### config.mk
export PLATFORM = asap7
export DESIGN_NAME = sap1_controller_flat
export DESIGN_NICKNAME = d
export VERILOG_FILES = /design/src/rtl/sap1_controller_if.sv /design/src/rtl/sap1_controller.sv /design/src/flat_wrapper.sv
export SDC_FILE = /design/constraint.sdc
export NUM_CORES = 1
export LEC_CHECK = 0
export BUFFER_PORTS_ARGS = -buffer_cell BUFx4_ASAP7_75t_R
export CAP_MARGIN = 10
export CELL_PAD_IN_SITES_DETAIL_PLACEMENT = 1
export CELL_PAD_IN_SITES_GLOBAL_PLACEMENT = 1
export CORE_MARGIN = 1
export CORE_UTILIZATION = 30
export CORNER = TC
export DETAILED_ROUTE_END_ITERATION = 10
export PLACE_DENSITY = 0.76
export SLEW_MARGIN = 15
export SYNTH_ARGS = -nofsm -noshare
export SYNTH_HDL_FRONTEND = slang
export SYNTH_SLANG_ARGS = --single-unit
### constraint.sdc
# times in ps, capacitances in fF
create_clock -name clk -period 210 [get_ports clk]
set_clock_uncertainty 20 [all_clocks]
set_input_delay 31.5 -clock clk [delete_from_list [all_inputs] [get_ports clk]]
set_output_delay 31.5 -clock clk [all_outputs]
set_load 3 [all_outputs]
### src/rtl/sap1_controller_if.sv
// Control bundle between the SAP-1 sequencer and the datapath: the opcode and
// run/step inputs, the control word, and the T-state/halt status.
interface sap1_controller_if;
   logic [3:0] opcode;
   logic       run;
   logic       step;
   logic       cp;
   logic       ep;
   logic       lm;
   logic       ce;
   logic       li;
   logic       ei;
   logic       la;
   logic       ea;
   logic       su;
   logic       eu;
   logic       lb;
   logic       lo;
   logic [5:0] t_state;
   logic       halted;

   // Sequencer side: consumes opcode/run/step, drives the control word.
   modport master (
      input  opcode, run, step,
      output cp, ep, lm, ce, li, ei, la, ea, su, eu, lb, lo, t_state, halted
   );

   // Datapath side: supplies opcode/run/step, consumes the control word.
   modport slave (
      output opcode, run, step,
      input  cp, ep, lm, ce, li, ei, la, ea, su, eu, lb, lo, t_state, halted
   );
endinterface

### src/rtl/sap1_controller.sv
// SAP-1 control sequencer: six T-states (fetch T1-T3, execute T4-T6) plus a
// sticky HALT. The control word is decoded combinationally from the registered
// state and the live opcode. Pausing holds the state and masks every load and
// increment strobe while leaving the bus enables decoded.
module sap1_controller (
   input  logic               clk,
   input  logic               reset,
   sap1_controller_if.master  ctrl
);

   typedef enum logic [2:0] {
      S_T1   = 3'd0,
      S_T2   = 3'd1,
      S_T3   = 3'd2,
      S_T4   = 3'd3,
      S_T5   = 3'd4,
      S_T6   = 3'd5,
      S_HALT = 3'd6
   } state_t;

   localparam logic [3:0] OP_LDA = 4'b0000;
   localparam logic [3:0] OP_ADD = 4'b0001;
   localparam logic [3:0] OP_SUB = 4'b0010;
   localparam logic [3:0] OP_OUT = 4'b1110;
   localparam logic [3:0] OP_HLT = 4'b1111;

   state_t state;
   state_t state_next;
   logic   advance;

   // Raw decode before pause masking and reset forcing.
   logic cp_raw, ep_raw, lm_raw, ce_raw, li_raw, ei_raw;
   logic la_raw, ea_raw, su_raw, eu_raw, lb_raw, lo_raw;

   // A cycle advances the sequence in free-run or on a step while paused.
   assign advance = ctrl.run | ctrl.step;

   // State register; reset restarts the sequence at T1.
   // NOTE: sequential state uses non-blocking (<=) so every register samples
   // its inputs from before the edge, independent of statement order.
   always_ff @(posedge clk or posedge reset) begin
      if (reset) begin
         state <= S_T1;
      end else begin
         state <= state_next;
      end
   end

   // Next-state logic: ring T1..T6, HLT diverts T4 to HALT, HALT absorbs.
   // NOTE: every output of a combinational block gets a default first so no
   // path leaves it unassigned, which would otherwise infer a latch.
   always_comb begin
      state_next = state;
      if (state != S_HALT && advance) begin
         unique case (state)
            S_T1:    state_next = S_T2;
            S_T2:    state_next = S_T3;
            S_T3:    state_next = S_T4;
            S_T4:    state_next = (ctrl.opcode == OP_HLT) ? S_HALT : S_T5;
            S_T5:    state_next = S_T6;
            S_T6:    state_next = S_T1;
            default: state_next = S_T1;
         endcase
      end
   end

   // Control word decode from the current T-state and opcode.
   always_comb begin
      cp_raw = 1'b0;
      ep_raw = 1'b0;
      lm_raw = 1'b0;
      ce_raw = 1'b0;
      li_raw = 1'b0;
      ei_raw = 1'b0;
      la_raw = 1'b0;
      ea_raw = 1'b0;
      su_raw = 1'b0;
      eu_raw = 1'b0;
      lb_raw = 1'b0;
      lo_raw = 1'b0;
      unique case (state)
         S_T1: begin
            ep_raw = 1'b1;
            lm_raw = 1'b1;
         end
         S_T2: cp_raw = 1'b1;
         S_T3: begin
            ce_raw = 1'b1;
            li_raw = 1'b1;
         end
         S_T4: begin
            case (ctrl.opcode)
               OP_LDA, OP_ADD, OP_SUB: begin
                  ei_raw = 1'b1;
                  lm_raw = 1'b1;
               end
               OP_OUT: begin
                  ea_raw = 1'b1;
                  lo_raw = 1'b1;
               end
               default: ;
            endcase
         end
         S_T5: begin
            case (ctrl.opcode)
               OP_LDA: begin
                  ce_raw = 1'b1;
                  la_raw = 1'b1;
               end
               OP_ADD, OP_SUB: begin
                  ce_raw = 1'b1;
                  lb_raw = 1'b1;
               end
               default: ;
            endcase
         end
         S_T6: begin
            case (ctrl.opcode)
               OP_ADD: begin
                  eu_raw = 1'b1;
                  la_raw = 1'b1;
               end
               OP_SUB: begin
                  eu_raw = 1'b1;
                  la_raw = 1'b1;
                  su_raw = 1'b1;
               end
               default: ;
            endcase
         end
         default: ;
      endcase
   end

   // Output stage: reset silences everything, pause masks loads/increment only.
   always_comb begin
      ctrl.cp = ~reset & advance & cp_raw;
      ctrl.lm = ~reset & advance & lm_raw;
      ctrl.li = ~reset & advance & li_raw;
      ctrl.la = ~reset & advance & la_raw;
      ctrl.lb = ~reset & advance & lb_raw;
      ctrl.lo = ~reset & advance & lo_raw;
      ctrl.ep = ~reset & ep_raw;
      ctrl.ce = ~reset & ce_raw;
      ctrl.ei = ~reset & ei_raw;
      ctrl.ea = ~reset & ea_raw;
      ctrl.eu = ~reset & eu_raw;
      ctrl.su = ~reset & su_raw;
      ctrl.halted = (state == S_HALT);
      ctrl.t_state = 6'b000000;
      unique case (state)
         S_T1:    ctrl.t_state = 6'b000001;
         S_T2:    ctrl.t_state = 6'b000010;
         S_T3:    ctrl.t_state = 6'b000100;
         S_T4:    ctrl.t_state = 6'b001000;
         S_T5:    ctrl.t_state = 6'b010000;
         S_T6:    ctrl.t_state = 6'b100000;
         default: ctrl.t_state = 6'b000000;
      endcase
   end

endmodule

### src/flat_wrapper.sv
// flat-port wrapper written by rule: the top's interface ports become plain ports
module sap1_controller_flat 
  (clk, reset, ctrl_opcode, ctrl_run, ctrl_step, ctrl_cp, ctrl_ep, ctrl_lm, ctrl_ce, ctrl_li, ctrl_ei, ctrl_la, ctrl_ea, ctrl_su, ctrl_eu, ctrl_lb, ctrl_lo, ctrl_t_state, ctrl_halted);
  sap1_controller_if ctrl_i ();
  input  logic clk;
  input  logic reset;
  input wire logic [$bits(ctrl_i.opcode)-1:0] ctrl_opcode;
  input wire logic [$bits(ctrl_i.run)-1:0] ctrl_run;
  input wire logic [$bits(ctrl_i.step)-1:0] ctrl_step;
  output wire logic [$bits(ctrl_i.cp)-1:0] ctrl_cp;
  output wire logic [$bits(ctrl_i.ep)-1:0] ctrl_ep;
  output wire logic [$bits(ctrl_i.lm)-1:0] ctrl_lm;
  output wire logic [$bits(ctrl_i.ce)-1:0] ctrl_ce;
  output wire logic [$bits(ctrl_i.li)-1:0] ctrl_li;
  output wire logic [$bits(ctrl_i.ei)-1:0] ctrl_ei;
  output wire logic [$bits(ctrl_i.la)-1:0] ctrl_la;
  output wire logic [$bits(ctrl_i.ea)-1:0] ctrl_ea;
  output wire logic [$bits(ctrl_i.su)-1:0] ctrl_su;
  output wire logic [$bits(ctrl_i.eu)-1:0] ctrl_eu;
  output wire logic [$bits(ctrl_i.lb)-1:0] ctrl_lb;
  output wire logic [$bits(ctrl_i.lo)-1:0] ctrl_lo;
  output wire logic [$bits(ctrl_i.t_state)-1:0] ctrl_t_state;
  output wire logic [$bits(ctrl_i.halted)-1:0] ctrl_halted;
  assign ctrl_i.opcode = ctrl_opcode;
  assign ctrl_i.run = ctrl_run;
  assign ctrl_i.step = ctrl_step;
  assign ctrl_cp = ctrl_i.cp;
  assign ctrl_ep = ctrl_i.ep;
  assign ctrl_lm = ctrl_i.lm;
  assign ctrl_ce = ctrl_i.ce;
  assign ctrl_li = ctrl_i.li;
  assign ctrl_ei = ctrl_i.ei;
  assign ctrl_la = ctrl_i.la;
  assign ctrl_ea = ctrl_i.ea;
  assign ctrl_su = ctrl_i.su;
  assign ctrl_eu = ctrl_i.eu;
  assign ctrl_lb = ctrl_i.lb;
  assign ctrl_lo = ctrl_i.lo;
  assign ctrl_t_state = ctrl_i.t_state;
  assign ctrl_halted = ctrl_i.halted;
  sap1_controller u_core (.clk(clk), .reset(reset), .ctrl(ctrl_i));
endmodule
## Word level (Yosys, flattened, before mapping)

Index checks and enable logic that the tools add are counted.

| word-level totals | value |
|---|---|
| flip-flop bits (word level) | 3 |
| bits of input ports | 8 |
| output and inout bits | 19 |
| logic and storage cells | 51 |

| cells by class | value |
|---|---|
| eq/ne operators | 11 |
| muxes and demuxes | 19 |
| bitwise gates (word level) | 15 |
| reductions and logical operators | 5 |

Operator list:

| kind | count |
|---|---|
| $pmux W6 S6 | 1 |
| $pmux W3 S5 | 1 |
| $and A1 B1 Y1 | 13 |
| $mux W1 | 13 |
| $eq A3 B3 Y1 const B | 3 |
| $eq A4 B4 Y1 const B | 2 |
| $eq A3 B2 Y1 const B | 2 |
| $pmux W1 S2 | 3 |
| $eq A4 B1 Y1 const B | 1 |
| $eq A4 B2 Y1 const B | 1 |
| $logic_not A4 Y1 | 1 |
| $eq A3 B1 Y1 const B | 1 |
| $logic_not A3 Y1 | 1 |
| $ne A3 B3 Y1 const B | 1 |
| $reduce_or A3 Y1 | 1 |
| $mux W2 | 1 |
| $reduce_or A2 Y1 | 1 |
| $logic_and A1 B1 Y1 | 1 |
| $not A1 Y1 | 1 |
| $or A1 B1 Y1 | 1 |

## Depth between registers and ports, before layout

Gate-level depths: netlist of the first run.

| depth | value |
|---|---|
| depth after elaboration | 5 |
| gate-level depth with buffers | 5 |
| depth with buffers taken out | 3 |

## Worst setup path before layout of the first run

No wires, ideal clock.

| timing path | value |
|---|---|
| kind | flip-flop to output port |
| from | reg u_core.state[0] |
| to | out ctrl_su |
| data arrival time | 173.2 ps |
| data required time | 158.5 ps |
| slack | -14.7 ps |
| stages on the path, launching flop included | 5 |
| buffers on the path | 1 |
| cells stage by stage | DFFASRHQNx1 BUFx8 NOR2x2 AND2x6 AND5x2 |

| on the way | value |
|---|---|
| cells in the longest elaborated chain, start to end | 3 |

RTL lines:

| item | line | source |
|---|---|---|
| start, declared | sap1_controller.sv:27 | `state_t state;` |
| start signal, assigned | sap1_controller.sv:45 | `state <= state_next;` |
| $eq A3 B3 Y1 | sap1_controller.sv:81 | `unique case (state)` |
| $mux W1 | sap1_controller.sv:81 |  |
| $and A1 B1 Y1 | sap1_controller.sv:148 | `ctrl.su = ~reset & su_raw;` |
| end, declared | flat_wrapper.sv:18 | `output wire logic [$bits(ctrl_i.su)-1:0] ctrl_su;` |

No other way between the ends.

## Worst setup path after layout of the first run

| timing path | value |
|---|---|
| from | reg u_core.state[1] |
| to | out ctrl_lm |

| on the way | value |
|---|---|
| cells in the longest elaborated chain, start to end | 3 |
| elaborated cells between the ends (all ways) | 4 |
| classes of those cells | 1 x eq/ne; 1 x mux; 1 x bitwise; 1 x reduce/logical |

RTL lines:

| item | line | source |
|---|---|---|
| $eq A3 B2 Y1 / $logic_not A3 Y1 (equally long branches) | sap1_controller.sv:81 |  |
| $pmux W1 S2 * | sap1_controller.sv:81 |  |
| $and A1 B1 Y1 * | sap1_controller.sv:138 | `ctrl.lm = ~reset & advance & lm_raw;` |
| end, declared | flat_wrapper.sv:12 | `output wire logic [$bits(ctrl_i.lm)-1:0] ctrl_lm;` |

Every way passes the cells marked *; elsewhere a longest branch is shown, timed or not.

==> flow_summary_export.csv, run 1 <==
group,metric,value,unit
global_route,grt_util_all_layers,0.0660,
status,outcome,"complete, but fails checks",
die,std_cell_rows,17,
routing,detail-route-antenna-nets,0,
routing,drt_first_iter_violations,9,
logic_synthesis,synth_common_cells,"AND3x1, AND2x2, NOR2x1, OA21x2",
sta,final_min_period_over_clock_period,1.28,
placement,place_hpwl,159,um
pwr,internal_power,226,uW
critical_path,timing.critical_path.to_type,"output pin",
sta,timing.setup.tns,-924,ps
cells_and_area,fill_cells,173,
cells_and_area,largest_register_ffs,3,
routing,dr_total_vias,731,
logic_synthesis,synth_top_area_frac,0.166,
global_route,grt_pass1_vias,738,
status,violations_in_the_final_reports,"setup timing",
logic_synthesis,synth-main-ff-cell,"DFFASRHQNx1",
sta,unrepaired_setup_endpoints_after_global_routing,"true",
critical_path,worst_setup_path_startpoint,"u_core.state[1]",
critical_path,biggest_cell_delay_along_the_critical_path,64,ps
critical_path,critical_path.reg2reg.startpoint,"u_core.state[1]",
sta,fin_ws,-59.2,ps
pwr,switching_power,145,uW
sta,whs,5.16,ps
pwr,vdd_drop_max,10.9,mV
logic_synthesis,ys_seq_area_frac,0.166,
clock_tree,clk_root_buffer_cell,"BUFx2",
clock_tree,cts_tree,"done",
clock_tree,tritoncts.num_buffers,3,
min_path,holdCritPathClass,"in2async",
cells_and_area,number_of_nets_in_the_finished_design,111,
pwr,power.share.sequential,0.092,
placement,placement.cell_area,11.5,sq um
clock_tree,clk_slew_on_worst_s_h_paths,10,ps
routing,post-route-drc-count,0,
critical_path,critPathMaxFanout,5,
clock_tree,cts_htree_levels,1,
sta,finalSetupViolCount,19,
logic_synthesis,post_synth_instance_area,6.87,sq um
logic_synthesis,synth-async-reset-ratio,1.00,
sta,fmax,3720,MHz
routing,average_detailed_routed_wire_length_per_instance,1.86,um
die,initial_utilization,0.315,
global_route,grt_max_degree,8,
critical_path,timing.critical_path.buf_inv,3,
global_route,total_congestion_overflow_after_global_routing,0,
sta,final-hold-violation-count,0,
critical_path,timing.critical_path.arrival,218,ps
cells_and_area,layout_cell_area_excl_fill,14.6,sq um
sta,max-slew-margin-rel,0.867,
routing,detailedRoute.firstPassIterationCount,2,
logic_synthesis,post-synth-top-count-cell,"AND3x1",
sta,post_layout_minimum_cycle_time,269,ps
pwr,comb_power_share,0.832,
critical_path,crit_path_cell_trace,"BUFx6f -> INVx5 -> AND4x2 -> OA21x2 -> BUFx6f",
placement,buffers_on_ports,26,
sta,tightest_slew,42.6,ps
logic_synthesis,synth_cells,55,
die,die_width,6.78,um
critical_path,most_common_cell_type_on_the_critical_path,"BUFx6f",
logic_synthesis,synth_top_cells_by_area,"DFFASRHQNx1, AND3x1, AND2x2",
die,dieArea,46.0,sq um
logic_synthesis,post_synth_num_cell_types,28,
logic_synthesis,synth-warning-count,1,
logic_synthesis,netlist.top_cell.by_area,"DFFASRHQNx1",
die,chipHeight,6.78,um
critical_path,cp_launch_type,"flop",
sta,final_max_slew_viol_count,0,
global_route,grt_pass1_wl,353,um
routing,avgViaCountPerCell,5.38,
clock_tree,cts.sink_count,3,
cells_and_area,registers.top_by_ff_count,"u_core.state",
cells_and_area,drive_gt1_frac,0.814,
die,top_level_ports,27,
pwr,power.leakage,0.0182,uW
cells_and_area,top_regs,"u_core.state: 3 flops",
critical_path,critPathKind,"reg2out",
clock_tree,holdBufCountCts,0,
pwr,clock_power_share,0.076,
clock_tree,cts_max_path_buffers,2,
placement,gpl.final_weighted_congestion,0.470,
pwr,swShare,0.390,
logic_synthesis,yosys_register_bits,3,
critical_path,critical_path.top_delay_family,"flip-flops",
flow_run,maxCapViolations,0,
pwr,cellPowerDensity,25400,nW/um^2
critical_path,cp.required,159,ps
cells_and_area,antenna_cells,0,
logic_synthesis,postSynthAreaPerCell,0.125,sq um
cells_and_area,flow.area_growth_from_synthesis,113,%
clock_tree,clk_latency_worst_skew_pair,35,ps
critical_path,crit_slowest_cell,"DFFASRHQNx1",
routing,postRouteWirelength,253,um
die,design.core.area,21.8,sq um
[logic make-up after synthesis]
group | share of synthesized area
compound gates | 0.132
simple gates | 0.520
xor+xnor | 0.0467
other cells | 0.00637
flops | 0.166
buf+inv | 0.130
[final cells by class]
class                           count  area, sq um  area share
Clock buffer                        4        0.292      0.0200
Timing Repair Buffer               45         5.76       0.394
Tie cell                            3        0.131     0.00898
Inverter                            5        0.350      0.0240
Tap cell                           34        0.991      0.0679
Multi-Input combinational cell     42         5.95       0.407
Sequential cell                     3         1.14      0.0778
[layout by cell type (no fill, tap or decap)]
cell / instances
AND2x2: 3
AND2x4: 3
AND2x6: 1
AND3x1: 2
AND3x4: 9
AND4x1: 2
AND4x2: 3
AND5x2: 2
AO21x1: 2
AO22x2: 1
AOI211x1: 1
BUFx2: 5
BUFx3: 6
BUFx4: 8
BUFx4f: 1
BUFx6f: 29
DFFASRHQNx1: 3
INVx1: 2
INVx2: 1
INVx5: 2
NOR2x1: 4
NOR2x2: 1
OA21x2: 4
OR2x2: 1
OR2x4: 1
TIEHIx1: 3
XNOR2x2: 1
XOR2x2: 1
[per-layer routing]
layer | up-vias | GRT usage | wire length, um
M5 | 0 | 0.0453 | 14
M4 | 18 | 0.0221 | 18
M1 | 282 | - | -
M3 | 40 | 0.131 | 125
M2 | 391 | 0.125 | 94
M6 | 0 | 0 | 0
M7 | - | 0 | 0
[tightest hold or removal path, delay by kind of cell]
kind | cells | cell delay [ps]
buf+inv | 3 | 55
[path summary, 6_finish.rpt]
check | endpoint | cells after the start | slack (ps)
hold reg to reg | u_core.state[1] | 3 | 86
min in group clk | u_core.state[0] | 4 | 34
setup reg to reg | u_core.state[1] | 5 | 13
setup / recovery | ctrl_lm | 5 | -59
max in group asynchronous | u_core.state[0] | 3 | 147
hold / removal | u_core.state[2] | 3 | 5
[per-stage QoR]
step / cells / power [uW] / setup slack, ps / utilization
CTS: 132 / 337 / -55.4 / 0.638
global placement: 124 / 237 / -25.7 / 0.525
global route: 136 / 382 / -63.1 / 0.670
floorplan: 57 / 182 / -7.86 / -
finish: 136 / 371 / -59.2 / 0.670
detailed placement: 124 / 241 / -26.8 / 0.525
[power groups by stage]
| stage | clock network, uW | registers [uW] | logic [uW] |
|---|---|---|---|
| 2_1_floorplan | 0 | 32.6 | 150 |
| 3_3_place_gp | 0 | 33.4 | 204 |
| 3_5_place_dp | 0 | 33.6 | 207 |
| 4_1_cts | 28.1 | 34.1 | 275 |
| 5_1_grt | 29.8 | 34.4 | 318 |
| 6_report | 28.3 | 34.1 | 308 |
[what timing repair did]
action	in CTS	in global routing
cloned	1	0
resized for setup	49	7
pin swaps	7	2
setup endpoints to repair	19	19
setup buffers	3	4
No activity file was read; power rests on OpenSTA's default activity.
==> run 2, diff against run 1 <==
--- a/config.mk
+++ b/config.mk
@@ -13,8 +13,8 @@
 export CORE_UTILIZATION = 30
 export CORNER = TC
 export DETAILED_ROUTE_END_ITERATION = 10
+export GPL_TIMING_DRIVEN = 0
 export PLACE_DENSITY = 0.76
-export SLEW_MARGIN = 15
 export SYNTH_ARGS = -nofsm -noshare
 export SYNTH_HDL_FRONTEND = slang
 export SYNTH_SLANG_ARGS = --single-unit
==> flow_summary_export.csv, run 2 (synthesis gave the netlist of run 1 again) <==
group,metric,value,unit
status,outcome,"complete, but fails checks",
status,violations_in_the_final_reports,"setup timing",
sta,unrepaired_setup_endpoints_after_global_routing,"true",
cells_and_area,flow.area_growth_from_synthesis,94.9,%
sta,max-slew-margin-rel,0.884,
die,initial_utilization,0.315,
critical_path,r2r.worst_path.cells,6,
pwr,clock_power_share,0.082,
clock_tree,cts.sink_count,3,
sta,whs,14.9,ps
die,die_width,6.78,um
cells_and_area,layout_common_cells,"BUFx6f, BUFx4, AND3x4",
global_route,total_congestion_overflow_after_global_routing,0,
cells_and_area,drive_gt1_frac,0.784,
routing,wl_m3,85,um
global_route,grt_max_degree,10,
cells_and_area,fill_cells,163,
critical_path,cp_launch_type,"flop",
sta,fin_ws,-64.1,ps
routing,post-route-drc-count,0,
sta,post_layout_minimum_cycle_time,274,ps
sta,final_min_period_over_clock_period,1.31,
pwr,vdd_drop_max,11.2,mV
clock_tree,cts_htree_levels,1,
pwr,cellPowerDensity,25700,nW/um^2
clock_tree,clk_root_buffer_cell,"BUFx2",
critical_path,critical_path.reg2reg.startpoint,"u_core.state[0]",
die,dieArea,46.0,sq um
sta,final_max_slew_viol_count,0,
pwr,internal_power,213,uW
routing,postRouteWirelength,177,um
routing,drt_first_iter_violations,4,
critical_path,critPathMaxFanout,7,
routing,route.layer.m2.wl,57,um
die,chipHeight,6.78,um
global_route,grt_util_all_layers,0.0511,
die,top_level_ports,27,
routing,dr_total_vias,676,
global_route,grt_pass1_wl,288,um
clock_tree,clk_latency_worst_skew_pair,34,ps
critical_path,timing.critical_path.arrival,223,ps
critical_path,critPathKind,"reg2out",
cells_and_area,antenna_cells,0,
routing,avgViaCountPerCell,5.16,
routing,detailedRoute.firstPassIterationCount,2,
placement,place_hpwl,126,um
critical_path,cp.required,159,ps
sta,finalSetupViolCount,22,
cells_and_area,layout_commonest_cell,"BUFx6f",
sta,final-hold-violation-count,0,
cells_and_area,largest_register_ffs,3,
pwr,swShare,0.381,
die,std_cell_rows,17,
placement,gpl.final_weighted_congestion,0.461,
cells_and_area,registers.top_by_ff_count,"u_core.state",
critical_path,timing.critical_path.to_type,"output pin",
clock_tree,clk_slew_on_worst_s_h_paths,10,ps
pwr,comb_power_share,0.819,
sta,fmax,3650,MHz
routing,wl_m4,21,um
critical_path,r2r-end,"u_core.state[0]",
die,design.core.area,21.8,sq um
clock_tree,cts_tree,"done",
pwr,power.leakage,0.0162,uW
sta,tightest_slew,37.2,ps
critical_path,rrSetupSlack,-20,ps
pwr,power.share.sequential,0.099,
routing,detail-route-antenna-nets,0,
cells_and_area,number_of_nets_in_the_finished_design,106,
flow_run,maxCapViolations,0,
cells_and_area,finish.utilization,0.614,
clock_tree,cts_max_path_buffers,2,
placement,buffers_on_ports,26,
min_path,holdCritPathClass,"in2async",
routing,average_detailed_routed_wire_length_per_instance,1.35,um
cells_and_area,top_regs,"u_core.state: 3 flops",
clock_tree,tritoncts.num_buffers,3,
global_route,grt_pass1_vias,684,
pwr,switching_power,131,uW
==> run 2: changes by cell type in the layout (fill, tap and decap cells not counted), moves of 2 or more <==
cell    before  now
AND3x1       2    4
BUFx4        8   11
AND2x4       3    1
BUFx6f      29   18
AND3x4       9    7
AND2x2       3    5
==> run 2: layout make-up <==
type | instances | area [sq um] | share of cell area
clock buffer | 4 | 0.292 | 0.0218
sequential | 3 | 1.14 | 0.0850
multi-input combinational | 42 | 5.42 | 0.405
timing repair buffer | 37 | 4.55 | 0.340
tie | 3 | 0.131 | 0.00980
buffer | 3 | 0.496 | 0.0370
tap | 34 | 0.991 | 0.0741
inverter | 5 | 0.365 | 0.0272
==> run 2: layer usage <==
layer  track usage  part of all wire  up-vias
M6               0                 0        0
M7               0                 0        -
M5          0.0276             0.073        0
M1               -                 -      272
M2          0.0876              0.32      343
M4          0.0327              0.12       15
M3           0.103              0.48       46
==> run 2: repair_timing <==
action,in CTS,in global routing
endpoints found under the hold margin,3,0
pin swaps,1,2
setup buffers,5,6
gates resized for setup,40,4
hold buffers,1,0
setup endpoints to repair,19,22
==> run 2: worst max-delay path by stage <==
stage                     from      end  slack, ps  cells past startpoint
6_report       u_core.state[0]  ctrl_su        -64                      5
5_1_grt        u_core.state[0]  ctrl_su        -70                      5
4_1_cts        u_core.state[0]  ctrl_su        -63                      5
3_5_place_dp   u_core.state[1]  ctrl_ea        -32                      6
3_3_place_gp   u_core.state[1]  ctrl_ea        -33                      6
2_1_floorplan  u_core.state[1]  ctrl_ea         -8                      5
==> run 2: per-stage QoR <==
step | total power (uW) | TNS (ps) | instance area [sq um] | cells | setup WS (ps)
finish | 344 | -925 | 13.4 | 131 | -64.1
global route | 355 | -1046 | 13.4 | 131 | -70.3
CTS | 321 | -878 | 12.9 | 126 | -63.0
detailed placement | 236 | -240 | 10.8 | 117 | -31.6
global placement | 235 | -240 | 10.8 | 117 | -32.9
floorplan | 182 | -32.6 | 7.20 | 57 | -7.86
==> run 2: power by group through the flow <==
stage                     combinational (uW)  sequential [uW]  clock (uW)
after floorplan                          150             32.6           0
after global placement                   202             32.9           0
after detailed placement                 203             33.0           0
after CTS                                260             33.9        27.6
after global routing                     291             34.3        29.3
final                                    282             34.0        28.2
==> run 2: worst max-delay path, cell delays in order (launching register included) <==
cell and delay (ps):
DFFASRHQNx1 67, BUFx10 33, NOR2x2 11, AND2x6 24, AND5x2 32, BUFx6f 19
==> run 3, diff against run 2 <==
--- a/config.mk
+++ b/config.mk
@@ -5,12 +5,13 @@
 export SDC_FILE = /design/constraint.sdc
 export NUM_CORES = 1
 export LEC_CHECK = 0
+export ABC_AREA = 1
 export BUFFER_PORTS_ARGS = -buffer_cell BUFx4_ASAP7_75t_R
 export CAP_MARGIN = 10
 export CELL_PAD_IN_SITES_DETAIL_PLACEMENT = 1
 export CELL_PAD_IN_SITES_GLOBAL_PLACEMENT = 1
 export CORE_MARGIN = 1
-export CORE_UTILIZATION = 30
+export CORE_UTILIZATION = 28
 export CORNER = TC
 export DETAILED_ROUTE_END_ITERATION = 10
 export GPL_TIMING_DRIVEN = 0
==> flow_summary_export.csv, run 3 <==
group,metric,value,unit
status,outcome,"complete, but fails checks",
status,violations_in_the_final_reports,"setup timing",
logic_synthesis,post_synth_num_cell_types,21,
sta,final_max_slew_viol_count,0,
critical_path,critPathMaxFanout,4,
sta,unrepaired_setup_endpoints_after_global_routing,"true",
placement,place_hpwl,142,um
cells_and_area,drive_gt1_frac,0.633,
global_route,grt_pass1_vias,723,
critical_path,critPathKind,"reg2out",
cells_and_area,antenna_cells,0,
cells_and_area,top_regs,"u_core.state: 3 flops",
logic_synthesis,synth-warning-count,1,
cells_and_area,flow.area_growth_from_synthesis,113,%
routing,dr_total_vias,688,
pwr,finalPower,372,uW
sta,fin_ws,-61.2,ps
cells_and_area,number_of_nets_in_the_finished_design,118,
sta,final-hold-violation-count,0,
cells_and_area,largest_register_ffs,3,
routing,post-route-drc-count,0,
sta,fmax,3690,MHz
global_route,grt_util_all_layers,0.0653,
die,dieArea,46.0,sq um
critical_path,cp.required,159,ps
placement,buffers_on_ports,26,
critical_path,timing.critical_path.to_type,"output pin",
critical_path,cp_launch_type,"flop",
clock_tree,cts_htree_levels,1,
routing,avgViaCountPerCell,4.81,
placement,dp_slack,-54.2,ps
clock_tree,cts.sink_count,3,
logic_synthesis,synth_common_cells,"NAND2x1, NOR2x1, AND3x1, INVx1",
critical_path,timing.critical_path.arrival,220,ps
sta,post_layout_minimum_cycle_time,271,ps
clock_tree,clk_root_buffer_cell,"BUFx2",
placement,gpl.final_weighted_congestion,0.489,
clock_tree,clk_slew_on_worst_s_h_paths,10,ps
logic_synthesis,synth_cells,63,
logic_synthesis,synth-main-ff-cell,"DFFASRHQNx1",
pwr,power.leakage,0.0160,uW
min_path,holdCritPathClass,"in2async",
pwr,cellPowerDensity,27200,nW/um^2
cells_and_area,layout_commonest_cell,"BUFx6f",
routing,detailedRoute.firstPassIterationCount,2,
logic_synthesis,yosys_register_bits,3,
routing,detail-route-antenna-nets,0,
die,design.core.area,21.8,sq um
logic_synthesis,synth-async-reset-ratio,1.00,
logic_synthesis,synth_top_cells_by_area,"DFFASRHQNx1, NAND2x1, NOR2x1",
sta,finalSetupViolCount,21,
die,die_width,6.78,um
sta,max-slew-margin-rel,0.830,
global_route,total_congestion_overflow_after_global_routing,0,
routing,average_detailed_routed_wire_length_per_instance,1.57,um
logic_synthesis,postSynthAreaPerCell,0.102,sq um
logic_synthesis,post_synth_instance_area,6.40,sq um
logic_synthesis,ys_seq_area_frac,0.178,
cells_and_area,finish.utilization,0.626,
cells_and_area,layout_common_cells,"BUFx6f, BUFx4, NAND2x1, NOR2x1, BUFx3",
routing,postRouteWirelength,224,um
flow_run,maxCapViolations,0,
die,top_level_ports,27,
sta,tightest_slew,54.3,ps
sta,final_min_period_over_clock_period,1.29,
clock_tree,cts_max_path_buffers,2,
die,chipHeight,6.78,um
pwr,vdd_drop_max,9.01,mV
global_route,grt_pass1_wl,352,um
logic_synthesis,netlist.top_cell.by_area,"DFFASRHQNx1",
cells_and_area,registers.top_by_ff_count,"u_core.state",
logic_synthesis,synth_top_area_frac,0.178,
routing,drt_first_iter_violations,7,
die,std_cell_rows,17,
sta,timing.setup.tns,-999,ps
die,initial_utilization,0.293,
clock_tree,cts_tree,"done",
clock_tree,clk_latency_worst_skew_pair,34,ps
global_route,grt_max_degree,9,
clock_tree,tritoncts.num_buffers,3,
-- run 3: cell types whose count changed after synthesis, moves of 2 or more --
cell,previous run,this run
OA21x2,4,1
AO21x1,2,0
AND4x2,3,1
INVx1,2,8
OR3x1,0,2
AND3x4,2,0
AOI21x1,0,4
NOR2x1,4,9
NAND2x1,0,9
AND2x2,6,4
-- run 3: worst paths after layout --
path                                  from  cells past startpoint               to  slack, ps
max                        u_core.state[0]                      6          ctrl_ce        -61
min in group clk                 ctrl_step                      4  u_core.state[1]         27
min reg2reg                u_core.state[2]                      3  u_core.state[2]         83
max in group asynchronous            reset                      2  u_core.state[2]        150
max reg2reg                u_core.state[0]                      7  u_core.state[1]        -27
min                                  reset                      2  u_core.state[0]          4
-- run 3: repair_timing --
| action | 4_1_cts | 5_1_grt |
|---|---|---|
| pin swaps | 7 | 5 |
| resized for setup | 37 | 9 |
| endpoints found under the setup margin | 21 | 22 |
| hold buffers | 0 | 0 |
| setup buffers | 10 | 7 |
-- run 3: metrics by stage --
stage | cell area, sq um | hold slack, ps | instances
floorplan | 6.95 | 1.81 | 65
global placement | 10.6 | 37.9 | 125
detailed placement | 10.6 | 37.6 | 125
CTS | 12.8 | 3.02 | 137
global route | 13.7 | 3.72 | 143
finish | 13.7 | 4.48 | 143
-- run 3: power by group --
part	total [uW]	leakage, uW	switching [uW]	internal (uW)
Clock	28.1	0.000273	9.17	19.0
Combinational	309	0.0152	130	180
Sequential	34.8	0.000519	5.95	28.9
-- run 3: final cells by class --
| class | instances | area (sq um) |
|---|---|---|
| well taps | 34 | 0.991 |
| tie cells | 3 | 0.131 |
| clock buffers | 4 | 0.292 |
| flip-flops and latches | 3 | 1.14 |
| repair buffers | 42 | 5.16 |
| plain buffers | 2 | 0.233 |
| inverters | 11 | 0.598 |
| fillers | 174 | 8.15 |
| multi-input cells | 44 | 5.12 |
-- run 3: kinds of logic (layout without fill, tap and decap cells) --
logic type | count (synthesis) | count (layout) | share of synthesized area
AO/OA/AOI/OAI | 7 | 7 | 0.128
buffers and inverters | 15 | 59 | 0.162
AND/OR/NAND/NOR | 37 | 37 | 0.526
other | 1 | 3 | 0.00683
flip-flops | 3 | 3 | 0.178
-- run 3: per-layer routing --
layer  vias to the layer above  track usage  wire length [um]  part of all wire
M4                           8       0.0241                21             0.094
M5                           0       0.0256                 7             0.031
M1                         285            -                 -                 -
M7                           -            0                 0                 0
M2                         361        0.124                82              0.37
M6                           0            0                 0                 0
M3                          34        0.143               113              0.50
-- run 3: worst max-delay path, cell delays in order, from the launching register on --
cell and delay [ps]:
DFFASRHQNx1 58, BUFx6f 24, INVx4 8, BUFx6f 17
OR3x1 37, AOI21x1 19, BUFx6f 20
